Note: the PDK is modified. The flow below ran on IHP SG13G2 with a modified .lib file, in which the cells' delays, pin capacitances and power were randomly rescaled. The results are therefore not those of the original IHP SG13G2. The other PDK files (.lef, .gds, wire RC) are unchanged.

<file path="config.mk">
export PLATFORM = ihp-sg13g2
export DESIGN_NAME = alu_mult_sequencer
export DESIGN_NICKNAME = d
export VERILOG_FILES = /design/src/rtl/alu_mult_sequencer.sv
export SDC_FILE = /design/constraint.sdc
export NUM_CORES = 1
export LEC_CHECK = 0
export ABC_AREA = 1
export CAP_MARGIN = 10
export CORE_UTILIZATION = 40
export CTS_CLUSTER_SIZE = 8
export DETAILED_ROUTE_END_ITERATION = 6
export DONT_BUFFER_PORTS = 1
export LIB_FILES = /design/modified/sg13g2_stdcell_typ_1p20V_25C.lib
export SYNTH_ARGS = -nofsm -noshare
export SYNTH_HDL_FRONTEND = slang
export SYNTH_SLANG_ARGS = --single-unit
</file>
<file path="constraint.sdc">
create_clock -name clk -period 0.8 [get_ports clk]
set_input_delay 0.12 -clock clk [delete_from_list [all_inputs] [get_ports clk]]
set_output_delay 0.12 -clock clk [all_outputs]
set_load 0.05 [all_outputs]
</file>
<file path="src/rtl/alu_mult_sequencer.sv">
// alu_mult_sequencer: unsigned shift-add multiplier that time-shares
// the external 4-op ALU, issuing one add per multiplier bit.
// Ports:
//   clk, rst_n        clock, async active-low reset
//   start, op_a, op_b request and unsigned operands (captured on accept)
//   busy, done        busy in RUN/DONE, done is a one-cycle pulse
//   product           last completed 2*WIDTH-bit product
//   alu_src_a/b       ALU operands, WIDTH+1 bits so the carry survives
//   alu_control       ALU op select, always add
//   alu_out, alu_zero ALU result and zero flag (zero flag unused)
module alu_mult_sequencer #(
   parameter int WIDTH = 8
) (
   input  logic               clk,
   input  logic               rst_n,
   input  logic               start,
   input  logic [WIDTH-1:0]   op_a,
   input  logic [WIDTH-1:0]   op_b,
   output logic               busy,
   output logic               done,
   output logic [2*WIDTH-1:0] product,
   output logic [WIDTH:0]     alu_src_a,
   output logic [WIDTH:0]     alu_src_b,
   output logic [1:0]         alu_control,
   input  logic [WIDTH:0]     alu_out,
   input  logic               alu_zero
);

   localparam int CW = $clog2(WIDTH + 1);

   typedef enum logic [1:0] {
      IDLE = 2'd0,
      RUN  = 2'd1,
      DONE = 2'd2
   } state_t;

   state_t state, state_nxt;

   logic [WIDTH-1:0] m_q;
   logic [WIDTH-1:0] hi_q;
   logic [WIDTH-1:0] lo_q;
   logic [CW-1:0]    cnt_q;
   logic             last;
   logic             zero_op;
   logic             unused_alu_zero;

   assign last            = (cnt_q == CW'(WIDTH - 1));
   assign zero_op         = (op_a == '0) || (op_b == '0);
   assign unused_alu_zero = alu_zero;

   // ALU is driven purely from registers, so it only ever adds
   // the accumulator and (conditionally) the multiplicand.
   assign alu_src_a   = {1'b0, hi_q};
   assign alu_src_b   = lo_q[0] ? {1'b0, m_q} : '0;
   assign alu_control = 2'b00;

   always_ff @(posedge clk or negedge rst_n) begin
      if (!rst_n) begin
         state <= IDLE;
      end else begin
         state <= state_nxt;
      end
   end

   always_comb begin
      state_nxt = state;
      busy      = 1'b0;
      done      = 1'b0;
      unique case (state)
         IDLE: begin
            if (start) begin
               state_nxt = zero_op ? DONE : RUN;
            end
         end
         RUN: begin
            busy = 1'b1;
            if (last) begin
               state_nxt = DONE;
            end
         end
         DONE: begin
            busy      = 1'b1;
            done      = 1'b1;
            state_nxt = IDLE;
         end
         default: begin
            state_nxt = IDLE;
         end
      endcase
   end

   // Each RUN edge shifts {carry, sum, lo} right by one: the sum's
   // LSB drops into lo as a finished product bit while the next
   // multiplier bit moves into lo[0].
   always_ff @(posedge clk or negedge rst_n) begin
      if (!rst_n) begin
         m_q     <= '0;
         hi_q    <= '0;
         lo_q    <= '0;
         cnt_q   <= '0;
         product <= '0;
      end else begin
         unique case (state)
            IDLE: begin
               if (start) begin
                  m_q   <= op_a;
                  hi_q  <= '0;
                  lo_q  <= op_b;
                  cnt_q <= '0;
                  if (zero_op) begin
                     product <= '0;
                  end
               end
            end
            RUN: begin
               hi_q  <= alu_out[WIDTH:1];
               lo_q  <= {alu_out[0], lo_q[WIDTH-1:1]};
               cnt_q <= cnt_q + CW'(1);
               if (last) begin
                  product <= {alu_out[WIDTH:1], alu_out[0],
                              lo_q[WIDTH-1:1]};
               end
            end
            default: begin
            end
         endcase
      end
   end

endmodule

</file>
<file path="ihp-sg13g2_excerpts/config.mk">
# Some lines of ihp-sg13g2/config.mk
# The design's config.mk overrides what is set with ?=.
export DONT_USE_CELLS += \
sg13g2_lgcp_1 \
sg13g2_sighold \
sg13g2_slgcp_1 \
sg13g2_dfrbp_2
export CORE_MARGIN ?= 17.5
export PLACE_DENSITY ?= 0.65
export MIN_ROUTING_LAYER    ?= Metal2
export MAX_ROUTING_LAYER    ?= Metal5
</file>
<file path="ihp-sg13g2_excerpts/tech.lef">
# Some lines of ihp-sg13g2/lef/sg13g2_tech.lef
LAYER Metal2
  TYPE ROUTING ;
  DIRECTION VERTICAL ;
  PITCH 0.48 ;
  WIDTH 0.20 ;
END Metal2
LAYER Metal3
  TYPE ROUTING ;
  DIRECTION HORIZONTAL ;
  PITCH 0.42 ;
  WIDTH 0.20 ;
END Metal3
LAYER Metal4
  TYPE ROUTING ;
  DIRECTION VERTICAL ;
  PITCH 0.48 ;
  WIDTH 0.20 ;
END Metal4
LAYER Metal5
  TYPE ROUTING ;
  DIRECTION HORIZONTAL ;
  PITCH 0.42 ;
  WIDTH 0.20 ;
END Metal5
# Some lines of ihp-sg13g2/lef/sg13g2_stdcell.lef
SITE CoreSite
  CLASS CORE ;
  SIZE 0.48 BY 3.78 ;
END CoreSite
</file>
<file path="ihp-sg13g2_excerpts/setRC.tcl">
# Some lines of ihp-sg13g2/setRC.tcl
# kohm/um and pF/um, for estimates until the routed wires are extracted.
set_layer_rc -layer Metal2 -resistance 2.53519E-03 -capacitance 1.69121E-04
set_layer_rc -layer Metal3 -resistance 1.54329E-03 -capacitance 1.82832E-04
set_layer_rc -layer Metal4 -resistance 6.31424E-04 -capacitance 1.66454E-04
set_layer_rc -layer Metal5 -resistance 6.84051E-04 -capacitance 8.57431E-05
set_wire_rc -signal -resistance 2.07259E-03 -capacitance 1.73072E-04
set_wire_rc -clock -resistance 2.48603E-03 -capacitance 1.44812E-04
</file>
<file path="ihp-sg13g2_excerpts/modified/cells.lib">
/* modified .lib: these are not the original PDK's values */
/* An excerpt, not the whole library; the values are the modified ones that the flow read. It holds,
   for a selection of cell families, the type with the most instances after synthesis. Some cells of
   the worst setup path after synthesis are included. Delay tables are given for some arcs of that
   path, cut to the rows and columns near its slews and loads. Of an arc's conditions, only those
   that set its delay on the path are kept. The other tables are samples, cut to their first index
   points. Everything else is left out. */
/* /design/modified/sg13g2_stdcell_typ_1p20V_25C.lib (modified) */
library (sg13g2_stdcell_typ_1p20V_25C) {
  delay_model : table_lookup;
  capacitive_load_unit (1,pf);
  leakage_power_unit : "1pW";
  time_unit : "1ns";
  voltage_unit : "1V";
  nom_voltage : 1.2;
  power_lut_template (POWER_7x7ds1) {
    variable_1 : input_transition_time;
    variable_2 : total_output_net_capacitance;
  }
  lu_table_template (TIMING_DELAY_7x7ds1) {
    variable_1 : input_net_transition;
    variable_2 : total_output_net_capacitance;
  }
  power_lut_template (passive_POWER_7x1ds1) {
    variable_1 : input_transition_time;
  }
  cell (sg13g2_a21o_1) {
    area : 12.7008;
    cell_leakage_power : 151.964;
    pin (X) {
      direction : "output";
      function : "((A1*A2)+B1)";
      timing () {
        related_pin : "A1";
        timing_sense : positive_unate;
        timing_type : combinational;
        cell_rise (TIMING_DELAY_7x7ds1) {
          index_1 ("0.0186, 0.0966, 0.174");
          index_2 ("0.001, 0.0234, 0.039");
          values ( \
            "0.0783456, 0.146916, 0.189609", \
            "0.113144, 0.181835, 0.224507", \
            "0.137805, 0.207586, 0.250291" \
          );
        }
      }
    }
    pin (A1) {
      direction : "input";
      capacitance : 0.00334262;
    }
    pin (A2) {
      direction : "input";
      capacitance : 0.00345303;
    }
    pin (B1) {
      direction : "input";
      capacitance : 0.0032369;
    }
  }
  cell (sg13g2_buf_1) {
    area : 7.2576;
    cell_leakage_power : 60.6744;
    pin (X) {
      direction : "output";
      function : "A";
    }
    pin (A) {
      direction : "input";
      capacitance : 0.00337245;
    }
  }
  cell (sg13g2_buf_16) {
    area : 45.36;
    pin (X) {
      direction : "output";
      function : "A";
      timing () {
        related_pin : "A";
        timing_sense : positive_unate;
        timing_type : combinational;
        cell_rise (TIMING_DELAY_7x7ds1) {
          index_1 ("0.0186, 0.0966, 0.174");
          index_2 ("0.001, 0.3744");
          values ( \
            "0.0414175, 0.0961571", \
            "0.0692714, 0.124894", \
            "0.0873392, 0.144454" \
          );
        }
      }
    }
    pin (A) {
      direction : "input";
      capacitance : 0.0254044;
    }
  }
  cell (sg13g2_dfrbpq_1) {
    area : 48.9888;
    cell_leakage_power : 275.679;
    pin (Q) {
      direction : "output";
      function : "IQ";
      timing () {
        related_pin : "CLK";
        timing_sense : non_unate;
        timing_type : rising_edge;
        cell_rise (TIMING_DELAY_7x7ds1) {
          index_1 ("0.0186, 0.0966");
          index_2 ("0.001, 0.0234, 0.039");
          values ( \
            "0.0765929, 0.108562, 0.129787", \
            "0.0950027, 0.127254, 0.148536" \
          );
        }
      }
    }
    pin (CLK) {
      direction : "input";
      capacitance : 0.00340671;
      internal_power () {
        rise_power (passive_POWER_7x1ds1) {
          index_1 ("0.0186, 0.0966");
          values ( \
            "0.0140294, 0.0135388" \
          );
        }
      }
    }
    pin (D) {
      direction : "input";
      capacitance : 0.00174613;
    }
    pin (RESET_B) {
      direction : "input";
      capacitance : 0.00625659;
    }
    ff (IQ,IQN) {
      clear : "RESET_B'";
      clocked_on : "CLK";
      next_state : "D";
    }
  }
  cell (sg13g2_inv_1) {
    area : 5.4432;
    cell_leakage_power : 28.9815;
    pin (Y) {
      direction : "output";
      function : "!(A)";
    }
    pin (A) {
      direction : "input";
      capacitance : 0.00298215;
    }
  }
  cell (sg13g2_inv_4) {
    area : 10.8864;
    pin (Y) {
      direction : "output";
      function : "!(A)";
      timing () {
        related_pin : "A";
        timing_sense : negative_unate;
        timing_type : combinational;
        cell_fall (TIMING_DELAY_7x7ds1) {
          index_1 ("0.0186, 0.0966, 0.174, 0.3294");
          index_2 ("0.001, 0.0936, 0.156");
          values ( \
            "0.0117105, 0.0519223, 0.076999", \
            "0.0230258, 0.0847274, 0.112008", \
            "0.0287524, 0.109171, 0.141384", \
            "0.0358955, 0.145768, 0.187255" \
          );
        }
      }
    }
    pin (A) {
      direction : "input";
      capacitance : 0.0116699;
    }
  }
  cell (sg13g2_mux2_1) {
    area : 18.144;
    cell_leakage_power : 128.096;
    pin (X) {
      direction : "output";
      function : "(!S*A0)+(S*A1)";
      timing () {
        related_pin : "A0";
        timing_sense : positive_unate;
        timing_type : combinational;
        cell_rise (TIMING_DELAY_7x7ds1) {
          index_1 ("0.0186, 0.0966");
          index_2 ("0.001, 0.0234");
          values ( \
            "0.0692086, 0.131073", \
            "0.100319, 0.162475" \
          );
        }
      }
      internal_power () {
        related_pin : "S";
        rise_power (POWER_7x7ds1) {
          index_1 ("0.0186, 0.0966");
          index_2 ("0.001, 0.0234");
          values ( \
            "0.00880447, 0.00917365", \
            "0.00871587, 0.00906633" \
          );
        }
      }
    }
    pin (A0) {
      direction : "input";
      capacitance : 0.00408741;
    }
    pin (A1) {
      direction : "input";
      capacitance : 0.00424038;
    }
    pin (S) {
      direction : "input";
      capacitance : 0.00742396;
    }
  }
  cell (sg13g2_nand2_1) {
    area : 7.2576;
    cell_leakage_power : 57.6844;
    pin (Y) {
      direction : "output";
      function : "!(A*B)";
      timing () {
        related_pin : "B";
        timing_sense : negative_unate;
        timing_type : combinational;
        cell_rise (TIMING_DELAY_7x7ds1) {
          index_1 ("0.0186, 0.0966");
          index_2 ("0.001, 0.0234");
          values ( \
            "0.0145635, 0.0496304", \
            "0.0287301, 0.0734102" \
          );
        }
      }
      internal_power () {
        related_pin : "B";
        rise_power (POWER_7x7ds1) {
          index_1 ("0.0186, 0.0966");
          index_2 ("0.001, 0.0234, 0.039");
          values ( \
            "0.00212915, 0.00229019, 0.00226325", \
            "0.00196264, 0.0021416, 0.00214727" \
          );
        }
      }
    }
    pin (A) {
      direction : "input";
      capacitance : 0.00383829;
    }
    pin (B) {
      direction : "input";
      capacitance : 0.0039609;
    }
  }
  cell (sg13g2_nand2_2) {
    area : 10.8864;
    pin (Y) {
      direction : "output";
      function : "!(A*B)";
      timing () {
        related_pin : "B";
        timing_sense : negative_unate;
        timing_type : combinational;
        cell_rise (TIMING_DELAY_7x7ds1) {
          index_1 ("0.0186, 0.0966");
          index_2 ("0.001, 0.0468");
          values ( \
            "0.013537, 0.0496786", \
            "0.026825, 0.0734272" \
          );
        }
      }
    }
    pin (A) {
      direction : "input";
      capacitance : 0.00743685;
    }
    pin (B) {
      direction : "input";
      capacitance : 0.00759846;
    }
  }
  cell (sg13g2_nor2_1) {
    area : 7.2576;
    cell_leakage_power : 45.6079;
    pin (Y) {
      direction : "output";
      function : "!(A+B)";
      timing () {
        related_pin : "A";
        timing_sense : negative_unate;
        timing_type : combinational;
        cell_rise (TIMING_DELAY_7x7ds1) {
          index_1 ("0.0186, 0.0966, 0.174");
          index_2 ("0.001, 0.0234");
          values ( \
            "0.0331388, 0.136604", \
            "0.0518324, 0.161192", \
            "0.0619897, 0.182645" \
          );
        }
      }
    }
    pin (A) {
      direction : "input";
      capacitance : 0.00462183;
    }
    pin (B) {
      direction : "input";
      capacitance : 0.00443697;
    }
  }
  cell (sg13g2_o21ai_1) {
    area : 9.072;
    cell_leakage_power : 116.509;
    pin (Y) {
      direction : "output";
      function : "!((A1+A2)*B1)";
      timing () {
        related_pin : "A2";
        timing_sense : negative_unate;
        timing_type : combinational;
        cell_rise (TIMING_DELAY_7x7ds1) {
          index_1 ("0.0186, 0.0966");
          index_2 ("0.001, 0.0234");
          values ( \
            "0.0292419, 0.108182", \
            "0.0439487, 0.125996" \
          );
        }
      }
      timing () {
        related_pin : "B1";
        timing_sense : negative_unate;
        timing_type : combinational;
        when : "(!A1 * A2)";
        cell_rise (TIMING_DELAY_7x7ds1) {
          index_1 ("0.0186, 0.0966");
          index_2 ("0.001, 0.0234, 0.039");
          values ( \
            "0.0131056, 0.0519315, 0.0780755", \
            "0.024996, 0.073628, 0.10034" \
          );
        }
      }
    }
    pin (A1) {
      direction : "input";
      capacitance : 0.00350641;
    }
    pin (A2) {
      direction : "input";
      capacitance : 0.00347422;
    }
    pin (B1) {
      direction : "input";
      capacitance : 0.00333802;
    }
  }
  cell (sg13g2_tielo) {
    area : 7.2576;
    cell_leakage_power : 30.6594;
    pin (L_LO) {
      direction : "output";
      function : "0";
    }
  }
}
</file>
Results with the modified .lib:
The excerpt's cells in the synthesized netlist
Instances and area: nand2_1 (number 61, area 442.7 um2); dfrbpq_1 (number 46, area 2253.5 um2); inv_1 (number 41, area 223.2 um2); o21ai_1 (number 18, area 163.3 um2); mux2_1 (number 15, area 272.2 um2); nand2_2 (number 12, area 130.6 um2); nor2_1 (number 10, area 72.6 um2); a21o_1 (number 9, area 114.3 um2); buf_1 (number 7, area 50.8 um2); inv_4 (number 2, area 21.8 um2); buf_16 (number 1, area 45.4 um2); tielo (number 1, area 7.3 um2); types not in the excerpt (6) (number 24, area 230.4 um2); all cells (number 247, area 4028.0 um2).

Worst setup path after synthesis, arc by arc
No wires, ideal clock.

Path type: input -> register. Arrival at the input port: 0.1200 ns.

Arc by arc: o21ai_1 (pins A2 -> Y, transitions fall -> rise, slew at the input 0.0000 ns, fanout 3, load capacitance 0.0186 pF, arc delay 0.0872 ns); inv_4 (pins A -> Y, transitions rise -> fall, slew at the input 0.1081 ns, fanout 10, load capacitance 0.0658 pF, arc delay 0.0690 ns); nand2_2 (pins B -> Y, transitions fall -> rise, slew at the input 0.0510 ns, fanout 1, load capacitance 0.0119 pF, arc delay 0.0287 ns); inv_4 (pins A -> Y, transitions rise -> fall, slew at the input 0.0237 ns, fanout 8, load capacitance 0.0300 pF, arc delay 0.0255 ns); o21ai_1 (pins B1 -> Y, transitions fall -> rise, slew at the input 0.0212 ns, fanout 1, load capacitance 0.0130 pF, arc delay 0.0344 ns); buf_8 (pins A -> X, transitions rise -> rise, slew at the input 0.0813 ns, fanout 8, load capacitance 0.0531 pF, arc delay 0.0791 ns); buf_16 (pins A -> X, transitions rise -> rise, slew at the input 0.0310 ns, fanout 10, load capacitance 0.0711 pF, arc delay 0.0562 ns); nand2_2 (pins A -> Y, transitions rise -> fall, slew at the input 0.0237 ns, fanout 1, load capacitance 0.0038 pF, arc delay 0.0194 ns); nand2_1 (pins B -> Y, transitions fall -> rise, slew at the input 0.0193 ns, fanout 1, load capacitance 0.0017 pF, arc delay 0.0158 ns).

Arrival time: 0.5354 ns. Required time: 0.7446 ns. Slack: 0.2092 ns.

Results with the modified .lib:
==> impl_metrics.toml <==
[outcome]
status = "finished, violations left"
violations = "hold timing"

[global_route]
grt_pass1_vias = 1695
grt_pass1_wl_mm = 11.2
grt_max_degree = 41
grt_usage_pct = 5.76
grt_antenna_before_repair = 0
overflow = 0

[synthesis]
synth_most_common_cell = "nand2_1"
synth_seq_cells = 46
synthFlopType = "dfrbpq_1"
synth_area_leaders = "dfrbpq_1, nand2_1, mux2_1"
syn_inst = 247
yosysSeqAreaShare_pct = 55.9
syn-cell-area_um2 = 4030
synth-warning-count = 1
synth_top_cell_by_area = "dfrbpq_1"
syn_avg_cell_area_um2 = 16.3
yosysUniqueCellTypes = 18
netlist.area_leader.share_pct = 55.9
ys_top_cells_by_count = "nand2_1, dfrbpq_1, inv_1"

[clock_network]
clock_latency_ns = 0.18
cts_resized = 0
ctsRootBufferMaster = "buf_4"
htreeDepth = 3
hold_buffers = 3
cts_buffer_depth = 2
cts_buffers = 9
cts_tree = "built"
path_clk_slew_ns = 0.04
cts_sinks = 46
post-cts-setup-buffers = 0

[run]
drv_cap = 0

[floorplan]
die-area_um2 = 18300
io_pins = 67
start_util_pct = 41.1
rows = 26
die_y_um = 135
fp.dieW_um = 135
taps = 0
core_area_um2 = 9810

[sta]
period_needed_ns = 0.689
tns_ns = 0
fmax_mhz = 1450
max_slew_margin_pct = 90.6
drv_fanout = 0
whs_ns = -0.00757
tightest_slew_ns = 0.235
period_share_pct = 86.1
fin_skew_ns = 0.00391
slew_viol_final = 0
finalSetupViolCount = 0
setup_slack_ns = 0.111
rsz0062_at_grt = "false"
final_hold_viol_count = 37

[critical_path]
cp-start-kind = "flop"
worstReg2RegEnd = "product[12]$_DFFE_PN0P_"
cp_slowest_stage_delay_ns = 0.13
path_cells = "buf_1 -> nand2_1 -> inv_1"
cp.depth = 3
ff2ff_setup_slack_ns = 0.11
critPathKind = "flop to output pin"
path_max_fanout = 8
rr_worst_depth = 10
cp.required_ns = 0.68
crit_path_top_delay_cell = "buf_1"
end_kind = "output pin"
rr_startpoint = "state[1]$_DFFE_PN0P_"
endpoint = "alu_src_b[3]"
startpoint = "lo_q[0]$_DFFE_PN0P_"
path_buf_inv = 2
cp_top_family = "buffers and inverters"
arrival_ns = 0.57

[drt]
detail_route.wl_per_cell_um = 26.6
ant_nets = 0
dr.pass1.iters = 4
initialDrtViolationCount = 66
drc = 0
finalWirelength_mm = 7.09
route.vias.total = 1518
via_per_inst = 5.69

[finish]
nNetsFinal = 296
design_area_um2 = 4210
utilization_pct = 43.0
drive_gt1_share_pct = 10.1
n_antenna_cell = 0
area_growth_pct = 4.64

[placed_design]
place_area_um2 = 4020
hpwl_mm = 5.48
gp_congestion = 0.483
dpl_worst_slack_ns = 0.120
port_buffers = 0

[hold_path]
worstHoldPathType = "input port to async pin"

[power_and_ir_drop]
seqPwrFrac_pct = 65.2
leakage_nw = 196
vdd_drop_max_uv = 47600
p_clk_share_pct = 8.8
p_comb_share_pct = 26.0
sw_frac_of_total_pct = 33.5
p_switching_mw = 3.49
power.internal_mw = 6.93
power_density_nw_per_um2 = 2470
-- power groups by stage --
stage	sequential (mW)	clock [mW]	combinational (mW)
after detailed placement	6.86	0	2.72
after global placement	6.85	0	2.65
after global routing	6.89	1.03	3.04
final	6.79	0.914	2.71
after CTS	6.82	0.948	2.74
after floorplan	6.73	0	2.37
-- registers in the layout, summed over array words and instances (netlist names) --
signal and cells:
product 16, hi_q 8, lo_q 8, m_q 8, cnt_q 4, state 2
-- per-layer routing --
metal / GRT usage, % / wire [um] / vias up
Metal2: 15.2 / 3990 / 677
Metal4: 0 / 49 / 0
Metal3: 8.62 / 3050 / 8
Metal5: 0 / 0 / -
Metal1: - / - / 833
-- worst min-delay path by stage --
stage | from | endpoint | slack, ns
finish | rst_n | product[9]$_DFFE_PN0P_ | -0.008
global route | rst_n | product[6]$_DFFE_PN0P_ | 0.003
CTS | rst_n | product[9]$_DFFE_PN0P_ | 0.006
detailed placement | cnt_q[1]$_DFFE_PN0P_ | cnt_q[1]$_DFFE_PN0P_ | 0.15
global placement | cnt_q[1]$_DFFE_PN0P_ | cnt_q[1]$_DFFE_PN0P_ | 0.14
floorplan | cnt_q[1]$_DFFE_PN0P_ | cnt_q[1]$_DFFE_PN0P_ | 0.14
-- through the flow --
step	std cells	power, mW
2_1_floorplan	250	9.10
3_3_place_gp	253	9.50
3_5_place_dp	253	9.58
4_1_cts	267	10.5
5_1_grt	267	11.0
6_report	267	10.4
-- logic make-up (layout without fill, tap and decap cells) --
family / Yosys count / after routing / synth area share (%)
compound gates: 28 / 28 / 7.12
mux: 15 / 15 / 6.76
buf+inv: 57 / 74 / 10.1
other cells: 1 / 4 / 0.180
simple gates: 100 / 100 / 19.9
flops: 46 / 46 / 55.9
-- layout make-up --
class	count	area, um^2
timing repair buffer	18	167
inverter	45	259
clock buffer	11	145
sequential	46	2250
fill	621	5600
multi-input combinational	143	1360
tie	4	29.0
-- placed cells by master, fill, tap and decap left out --
master	count
nand2_1	61
dfrbpq_1	46
tielo	4
nor2_1	10
nand4_1	1
nand2_2	12
buf_4	10
inv_1	41
buf_2	1
a21o_1	9
dlygate4sd3_1	3
nand3_1	16
buf_1	15
o21ai_1	18
inv_4	2
mux2_1	15
inv_2	2
a21oi_1	1
No activity file was read; power rests on OpenSTA's default activity.
